## src/rtl/mem_port_arbiter_if.sv

```systemverilog
// Bundles the fetch, load/store, memory and finish/halt signals of mem_port_arbiter.
// slave = arbiter view, master = core/memory environment view.
interface mem_port_arbiter_if #(
    parameter int unsigned ADDR_W = 10
);
    logic              if_req_i;
    logic [63:0]       if_addr_i;
    logic              if_gnt_o;
    logic              if_rvalid_o;
    logic [31:0]       if_rdata_o;

    logic              ls_req_i;
    logic              ls_we_i;
    logic [63:0]       ls_addr_i;
    logic [31:0]       ls_wdata_i;
    logic [3:0]        ls_wstrb_i;
    logic              ls_gnt_o;
    logic              ls_rvalid_o;
    logic [31:0]       ls_rdata_o;

    logic              finish_i;
    logic              halted_o;

    logic [ADDR_W-1:0] mem_addr_o;
    logic              mem_we_o;
    logic [3:0]        mem_wstrb_o;
    logic [31:0]       mem_wdata_o;
    logic [31:0]       mem_rdata_i;

    modport slave (
        input  if_req_i, if_addr_i,
        output if_gnt_o, if_rvalid_o, if_rdata_o,
        input  ls_req_i, ls_we_i, ls_addr_i, ls_wdata_i, ls_wstrb_i,
        output ls_gnt_o, ls_rvalid_o, ls_rdata_o,
        input  finish_i,
        output halted_o,
        output mem_addr_o, mem_we_o, mem_wstrb_o, mem_wdata_o,
        input  mem_rdata_i
    );

    modport master (
        output if_req_i, if_addr_i,
        input  if_gnt_o, if_rvalid_o, if_rdata_o,
        output ls_req_i, ls_we_i, ls_addr_i, ls_wdata_i, ls_wstrb_i,
        input  ls_gnt_o, ls_rvalid_o, ls_rdata_o,
        output finish_i,
        input  halted_o,
        input  mem_addr_o, mem_we_o, mem_wstrb_o, mem_wdata_o,
        output mem_rdata_i
    );
endinterface

```

## src/rtl/mem_port_arbiter.sv

```systemverilog
// Arbitrates fetch and load/store ports onto one byte-addressed memory; writes a sentinel and halts on finish.
// Optional ARB_RR_EN macro: round-robin on contested cycles instead of ls priority with starvation override.
module mem_port_arbiter #(
    parameter int unsigned ADDR_W     = 10,
    parameter int unsigned STARVE_MAX = 4,
    parameter logic [7:0]  SENTINEL   = 8'hFF
) (
    input  logic                clk_i,
    input  logic                rst_n_i,
    mem_port_arbiter_if.slave   bus
);
    localparam int unsigned CNT_W = $clog2(STARVE_MAX + 1);

    typedef enum logic [1:0] {ST_RUN, ST_SENTINEL, ST_HALT} state_t;

    state_t           r_state;
    logic [CNT_W-1:0] r_starve;
    logic             r_if_rvalid;
    logic             r_ls_rvalid;
    logic [31:0]      r_if_rdata;
    logic [31:0]      r_ls_rdata;
    logic             r_halted;
`ifdef ARB_RR_EN
    logic             r_last_ls;
`endif

    logic w_run;
    logic w_if_win;
    logic w_if_gnt;
    logic w_ls_gnt;
    logic w_unused_addr_hi;

    assign w_run = (r_state == ST_RUN);

`ifdef ARB_RR_EN
    assign w_if_win = bus.if_req_i & (~bus.ls_req_i | r_last_ls);
`else
    assign w_if_win = bus.if_req_i & (~bus.ls_req_i | (r_starve == CNT_W'(STARVE_MAX)));
`endif

    assign w_if_gnt = w_run & w_if_win;
    assign w_ls_gnt = w_run & bus.ls_req_i & ~w_if_win;

    // Only the low ADDR_W address bits reach the memory, so addresses wrap.
    assign w_unused_addr_hi = ^{bus.if_addr_i[63:ADDR_W], bus.ls_addr_i[63:ADDR_W]};

    always_comb begin
        bus.mem_addr_o  = '0;
        bus.mem_we_o    = 1'b0;
        bus.mem_wstrb_o = 4'b0000;
        bus.mem_wdata_o = bus.ls_wdata_i;
        if (r_state == ST_SENTINEL) begin
            bus.mem_addr_o  = '1;
            bus.mem_we_o    = 1'b1;
            bus.mem_wstrb_o = 4'b0001;
            bus.mem_wdata_o = {24'h0, SENTINEL};
        end else if (w_if_gnt) begin
            bus.mem_addr_o  = bus.if_addr_i[ADDR_W-1:0];
        end else if (w_ls_gnt) begin
            bus.mem_addr_o  = bus.ls_addr_i[ADDR_W-1:0];
            bus.mem_we_o    = bus.ls_we_i;
            bus.mem_wstrb_o = bus.ls_we_i ? bus.ls_wstrb_i : 4'b0000;
        end
    end

    always_ff @(posedge clk_i) begin
        if (!rst_n_i) begin
            r_state     <= ST_RUN;
            r_starve    <= '0;
            r_if_rvalid <= 1'b0;
            r_ls_rvalid <= 1'b0;
            r_if_rdata  <= '0;
            r_ls_rdata  <= '0;
            r_halted    <= 1'b0;
`ifdef ARB_RR_EN
            r_last_ls   <= 1'b0;
`endif
        end else begin
            r_if_rvalid <= w_if_gnt;
            r_ls_rvalid <= w_ls_gnt;
            if (w_if_gnt) begin
                r_if_rdata <= bus.mem_rdata_i;
            end
            if (w_ls_gnt && !bus.ls_we_i) begin
                r_ls_rdata <= bus.mem_rdata_i;
            end
`ifdef ARB_RR_EN
            r_starve <= '0;
            if (w_if_gnt) begin
                r_last_ls <= 1'b0;
            end else if (w_ls_gnt) begin
                r_last_ls <= 1'b1;
            end
`else
            if (!bus.if_req_i || w_if_gnt) begin
                r_starve <= '0;
            end else if (r_starve != CNT_W'(STARVE_MAX)) begin
                r_starve <= CNT_W'(r_starve + 1'b1);
            end
`endif
            case (r_state)
                ST_RUN: begin
                    if (bus.finish_i) begin
                        r_state <= ST_SENTINEL;
                    end
                end
                ST_SENTINEL: begin
                    r_state  <= ST_HALT;
                    r_halted <= 1'b1;
                end
                ST_HALT: begin
                    r_halted <= 1'b1;
                end
                default: begin
                    r_state <= ST_HALT;
                end
            endcase
        end
    end

    assign bus.if_gnt_o    = w_if_gnt;
    assign bus.ls_gnt_o    = w_ls_gnt;
    assign bus.if_rvalid_o = r_if_rvalid;
    assign bus.ls_rvalid_o = r_ls_rvalid;
    assign bus.if_rdata_o  = r_if_rdata;
    assign bus.ls_rdata_o  = r_ls_rdata;
    assign bus.halted_o    = r_halted;
endmodule

```

## src/flat_wrapper.sv

```systemverilog
// flat-port wrapper written by rule: the top's interface ports become plain ports
module mem_port_arbiter_flat 
#(
    parameter int unsigned ADDR_W     = 10,
    parameter int unsigned STARVE_MAX = 4,
    parameter logic [7:0]  SENTINEL   = 8'hFF
)
  (clk_i, rst_n_i, bus_if_req_i, bus_if_addr_i, bus_if_gnt_o, bus_if_rvalid_o, bus_if_rdata_o, bus_ls_req_i, bus_ls_we_i, bus_ls_addr_i, bus_ls_wdata_i, bus_ls_wstrb_i, bus_ls_gnt_o, bus_ls_rvalid_o, bus_ls_rdata_o, bus_finish_i, bus_halted_o, bus_mem_addr_o, bus_mem_we_o, bus_mem_wstrb_o, bus_mem_wdata_o, bus_mem_rdata_i);
  mem_port_arbiter_if #(.ADDR_W(ADDR_W)) bus_i ();
  input  logic clk_i;
  input  logic rst_n_i;
  input wire logic [$bits(bus_i.if_req_i)-1:0] bus_if_req_i;
  input wire logic [$bits(bus_i.if_addr_i)-1:0] bus_if_addr_i;
  output wire logic [$bits(bus_i.if_gnt_o)-1:0] bus_if_gnt_o;
  output wire logic [$bits(bus_i.if_rvalid_o)-1:0] bus_if_rvalid_o;
  output wire logic [$bits(bus_i.if_rdata_o)-1:0] bus_if_rdata_o;
  input wire logic [$bits(bus_i.ls_req_i)-1:0] bus_ls_req_i;
  input wire logic [$bits(bus_i.ls_we_i)-1:0] bus_ls_we_i;
  input wire logic [$bits(bus_i.ls_addr_i)-1:0] bus_ls_addr_i;
  input wire logic [$bits(bus_i.ls_wdata_i)-1:0] bus_ls_wdata_i;
  input wire logic [$bits(bus_i.ls_wstrb_i)-1:0] bus_ls_wstrb_i;
  output wire logic [$bits(bus_i.ls_gnt_o)-1:0] bus_ls_gnt_o;
  output wire logic [$bits(bus_i.ls_rvalid_o)-1:0] bus_ls_rvalid_o;
  output wire logic [$bits(bus_i.ls_rdata_o)-1:0] bus_ls_rdata_o;
  input wire logic [$bits(bus_i.finish_i)-1:0] bus_finish_i;
  output wire logic [$bits(bus_i.halted_o)-1:0] bus_halted_o;
  output wire logic [$bits(bus_i.mem_addr_o)-1:0] bus_mem_addr_o;
  output wire logic [$bits(bus_i.mem_we_o)-1:0] bus_mem_we_o;
  output wire logic [$bits(bus_i.mem_wstrb_o)-1:0] bus_mem_wstrb_o;
  output wire logic [$bits(bus_i.mem_wdata_o)-1:0] bus_mem_wdata_o;
  input wire logic [$bits(bus_i.mem_rdata_i)-1:0] bus_mem_rdata_i;
  assign bus_i.if_req_i = bus_if_req_i;
  assign bus_i.if_addr_i = bus_if_addr_i;
  assign bus_if_gnt_o = bus_i.if_gnt_o;
  assign bus_if_rvalid_o = bus_i.if_rvalid_o;
  assign bus_if_rdata_o = bus_i.if_rdata_o;
  assign bus_i.ls_req_i = bus_ls_req_i;
  assign bus_i.ls_we_i = bus_ls_we_i;
  assign bus_i.ls_addr_i = bus_ls_addr_i;
  assign bus_i.ls_wdata_i = bus_ls_wdata_i;
  assign bus_i.ls_wstrb_i = bus_ls_wstrb_i;
  assign bus_ls_gnt_o = bus_i.ls_gnt_o;
  assign bus_ls_rvalid_o = bus_i.ls_rvalid_o;
  assign bus_ls_rdata_o = bus_i.ls_rdata_o;
  assign bus_i.finish_i = bus_finish_i;
  assign bus_halted_o = bus_i.halted_o;
  assign bus_mem_addr_o = bus_i.mem_addr_o;
  assign bus_mem_we_o = bus_i.mem_we_o;
  assign bus_mem_wstrb_o = bus_i.mem_wstrb_o;
  assign bus_mem_wdata_o = bus_i.mem_wdata_o;
  assign bus_i.mem_rdata_i = bus_mem_rdata_i;
  mem_port_arbiter #(.ADDR_W(ADDR_W), .STARVE_MAX(STARVE_MAX), .SENTINEL(SENTINEL)) u_core (.clk_i(clk_i), .rst_n_i(rst_n_i), .bus(bus_i));
endmodule
```

## config.mk

```make
export PLATFORM = ihp-sg13g2
export DESIGN_NAME = mem_port_arbiter_flat
export DESIGN_NICKNAME = d
export VERILOG_FILES = /design/src/rtl/mem_port_arbiter_if.sv /design/src/rtl/mem_port_arbiter.sv /design/src/flat_wrapper.sv
export SDC_FILE = /design/constraint.sdc
export NUM_CORES = 1
export LEC_CHECK = 0
export BUFFER_PORTS_ARGS = -buffer_cell sg13g2_buf_2
export CAP_MARGIN = 10
export CORE_ASPECT_RATIO = 2
export CORE_MARGIN = 20
export CORE_UTILIZATION = 43
export CTS_CLUSTER_DIAMETER = 40
export DETAILED_ROUTE_END_ITERATION = 12
export GPL_ROUTABILITY_DRIVEN = 0
export GPL_TIMING_DRIVEN = 0
export PLACE_DENSITY = 0.92
export SYNTH_ARGS = -nofsm -noshare
export SYNTH_HDL_FRONTEND = slang
export SYNTH_SLANG_ARGS = --single-unit
```

## constraint.sdc

```tcl
create_clock -name clk_i -period 1.2 [get_ports clk_i]
set_input_delay 0.24 -clock clk_i [delete_from_list [all_inputs] [get_ports clk_i]]
set_output_delay 0.24 -clock clk_i [all_outputs]
set_load 0.02 [all_outputs]
```

==> run summary <==
## Yosys
- **area share of the largest cell type after synthesis** 51.8%
- **number of instances in the synthesized netlist** 359
- **cell type with the highest aggregate area in the netlist** dfrbpq_1
- **Synthesis Warnings** 1
- **flip-flop and latch count after synthesis** 72
- **Distinct cells, synth** 25
- **cell area after technology mapping** 6810 µm²
- **sequential-to-total area share from yosys stat** 51.8%
- **synthesized area divided by synthesized cell count** 19.0 µm²
- **largest cells by area after synthesis** dfrbpq_1, mux2_1, and2_1, nand3_1, buf_1

## Setup path
- **reg-to-reg slack, setup** -0.03 ns
- **Crit path required time** 0.96 ns
- **capture point of the worst reg-to-reg path** u_core.bus.ls_rdata_o[1]$_SDFFE_PN0P_
- **endpoint class of the critical path** output port
- **length in cells of the worst reg-to-reg path** 9
- **sort of element at the start of the critical path** register
- **critical setup path kind** reg -> out
- **Crit Path Max Fanout** 8
- **Worst R2R Start** u_core.r_starve[2]$_SDFFE_PP0P_
- **CP arrival** 1.31 ns

## Global routing
- **number of global-route vias before repair** 3,885
- **wire length of the first global-routing pass** 32,700 µm
- **overflow left after global routing** 0
- **largest net degree at the start of global routing** 17
- **All-Layer GR Usage** 11.2%
- **initial antenna violation count** 0

## Floorplan
- **Die Span Y** 218 µm
- **die outline width** 129 µm
- **initial core utilization** 44.1%
- **I/O Pins** 318
- **Tap Cells** 0
- **overall die area** 28,100 µm²
- **FP Rows** 46
- **placeable core region** 15,400 µm²

## Route
- **length of routed Metal3 wiring** 10,200 µm
- **routed length on Metal2** 12,800 µm
- **Via Count** 4,145
- **DR pass1 iterations** 4
- **DRC errors left** 0
- **Metal4 Wirelength** 2170 µm
- **routed vias/inst** 5.75
- **Routed WL per cell** 34.9 µm
- **post-detailed-routing wire length** 25,200 µm
- **number of nets with antenna violations after routing** 0
- **Detailed Route Iter0 Violations** 367

## Clocking
- **later-pin clock latency in the skew report** 0.29 ns
- **root buf cell** buf_8
- **CTS tree** done
- **number of buffers added by the clock tree synthesis step** 17
- **# clock sinks** 72
- **Max H-tree Level** 4
- **post-CTS clock slew at the launch and capture registers of the worst setup and hold paths** 0.03 ns
- **Max Buffers Root-to-Sink** 2

## STA
- **max-fanout violation count** 1
- **Worst Max-Slew Pin Slew** 0.216 ns
- **Final Cycle Share** 129%
- **worst path setup slack after routing** -0.348 ns
- **endpoints failing setup** 92
- **clock skew after layout** 0.00685 ns
- **final hold slack** 0.132 ns
- **setup repair after global routing missed its margin** true
- **minimum clock period** 1.55 ns
- **maximum clock rate** 646 MHz
- **final-report max-slew violation count** 0
- **final hold viol count** 0
- **worst relative slew slack** 91.4%

## Status
- **run status** complete, but fails checks
- **violations in the final reports** fanout limit, setup timing

## Final layout
- **synth-to-layout area growth** 72.0%
- **diodes inserted** 0
- **net total in the final layout** 917
- **post-route non-filler standard cell count** 721
- **proportion of layout cells with a drive suffix above 1** 39.8%

## Pwr
- **P_leak** 0.377 µW
- **final total power** 7610 µW
- **worst-case vdd ir drop** 0.00677 V
- **areal power density over the cells** 649 nW/µm²

## Worst hold path
- **Hold/Removal Path Class** in -> reg
- **Worst Hold End** u_core.r_state[0]$_SDFFE_PN0P_
- **cell count of the worst hold path** 2
- **startpoint of the lowest-slack hold path** bus_finish_i

## Placed design
- **placed cells** 662
- **HPWL after detailed placement** 17,100 µm
- **buffers added on ports** 208

## Run
- **Max Cap Viol** 0

-- worst max-delay path, stage by stage (launching register included) --
cell      delay (ns)
dfrbpq_2        0.19
nand2b_1        0.10
o21ai_1         0.18
buf_2           0.15
buf_8           0.09
nand3_1         0.11
nand3_1         0.07
buf_2           0.12
-- per-layer routing --
layer | part of all wire (%) | track usage [%]
Metal2 | 51 | 29.4
Metal3 | 41 | 15.2
Metal4 | 8.6 | 1.48
Metal5 | 0.048 | 0
-- what timing repair did --
| item | 4_1_cts | 5_1_grt |
|---|---|---|
| setup buffers | 25 | 14 |
| endpoints found under the setup margin | 96 | 92 |
| pin swaps | 52 | 21 |
| resized for setup | 89 | 50 |
| hold buffers | 0 | 0 |
-- stage by stage --
stage | setup slack, ns | TNS (ns) | cell area [µm²] | utilization (%)
floorplan | 0.108 | 0 | 7330 | -
CTS | -0.221 | -5.63 | 11100 | 72.2
global route | -0.417 | -12.54 | 11700 | 75.9
global placement | 0.0169 | 0 | 9220 | 59.7
detailed placement | -0.232 | -10.01 | 9390 | 60.8
finish | -0.348 | -8.05 | 11700 | 75.9
-- sequential cells by signal, summed over array words and instances, names as in the netlist --
signal	cells
u_core.r_state	2
u_core.bus.ls_rdata_o	32
u_core.r_starve	3
u_core.bus.if_rvalid_o	1
u_core.bus.ls_rvalid_o	1
u_core.bus.if_rdata_o	32
u_core.bus.halted_o	1
-- cell usage in the layout, fill, tap and decap left out --
master and n:
buf_2 188, and2_1 114, tiehi 72, dfrbpq_1 68
mux2_1 64, buf_1 45, buf_8 45, buf_16 33
nand3_1 21, inv_1 11, nand4_1 11, nand2b_1 9
and2_2 8, dfrbpq_2 4, buf_4 3, and3_1 3
o21ai_1 2, and3_2 2, a21o_1 2, nor2b_1 2
nand2_1 2, nor3_1 2, xor2_1 2, nor2_2 1
inv_8 1, nor2b_2 1, nand3b_1 1, nand2b_2 1
xnor2_1 1, nor4_1 1, and4_1 1
-- layout make-up --
class / instances / area [µm²]
inverter: 4 / 34.5
multi-input combinational: 251 / 2950
clock buffer: 17 / 749
clock inverter: 8 / 43.5
buffer: 27 / 454
timing repair buffer: 270 / 3430
sequential: 72 / 3530
fill: 566 / 3720
tie: 72 / 523
-- worst max-delay path by stage --
stage	startpoint	to	slack, ns	depth (start not counted)
6_report	u_core.r_starve[1]$_SDFFE_PP0P_	bus_mem_addr_o[4]	-0.35	7
3_5_place_dp	u_core.r_starve[2]$_SDFFE_PP0P_	u_core.bus.ls_rdata_o[25]$_SDFFE_PN0P_	-0.23	7
3_3_place_gp	u_core.r_starve[2]$_SDFFE_PP0P_	bus_mem_addr_o[8]	0.02	6
4_1_cts	u_core.r_starve[1]$_SDFFE_PP0P_	bus_mem_addr_o[2]	-0.22	7
2_1_floorplan	u_core.r_starve[2]$_SDFFE_PP0P_	bus_mem_we_o	0.11	5
5_1_grt	u_core.r_starve[1]$_SDFFE_PP0P_	bus_mem_addr_o[4]	-0.42	7
-- cell usage after synthesis --
library cell and number:
nor2_2 1, xor2_1 2, and3_1 5, tiehi 1, a21o_1 2, nor4_1 1
nand2b_1 10, inv_1 3, o21ai_1 2, buf_2 1, xnor2_1 1, buf_4 2
mux2_1 64, nand4_1 11, buf_8 5, nor3_1 2, buf_1 23, and2_1 122
and4_1 1, dfrbpq_1 72, nand3_1 21, nor2b_1 3, inv_4 1, nand2_1 2
nand3b_1 1
-- power by group --
group | total (µW) | internal (µW) | switching [µW]
Sequential | 3450 | 3400 | 44.0
Combinational | 1290 | 703 | 590
Clock | 2870 | 2010 | 856
-- cell families (layout without fill, tap and decap cells) --
logic type	count (synthesis)	after routing	share of synthesized area [%]
flops	72	72	51.8
buf+inv	35	326	5.14
other cells	1	72	0.107
mux	64	64	17.0
xor+xnor	3	3	0.639
compound gates	4	4	0.639
simple gates	180	180	24.7
No activity file was read; power rests on OpenSTA's default activity.
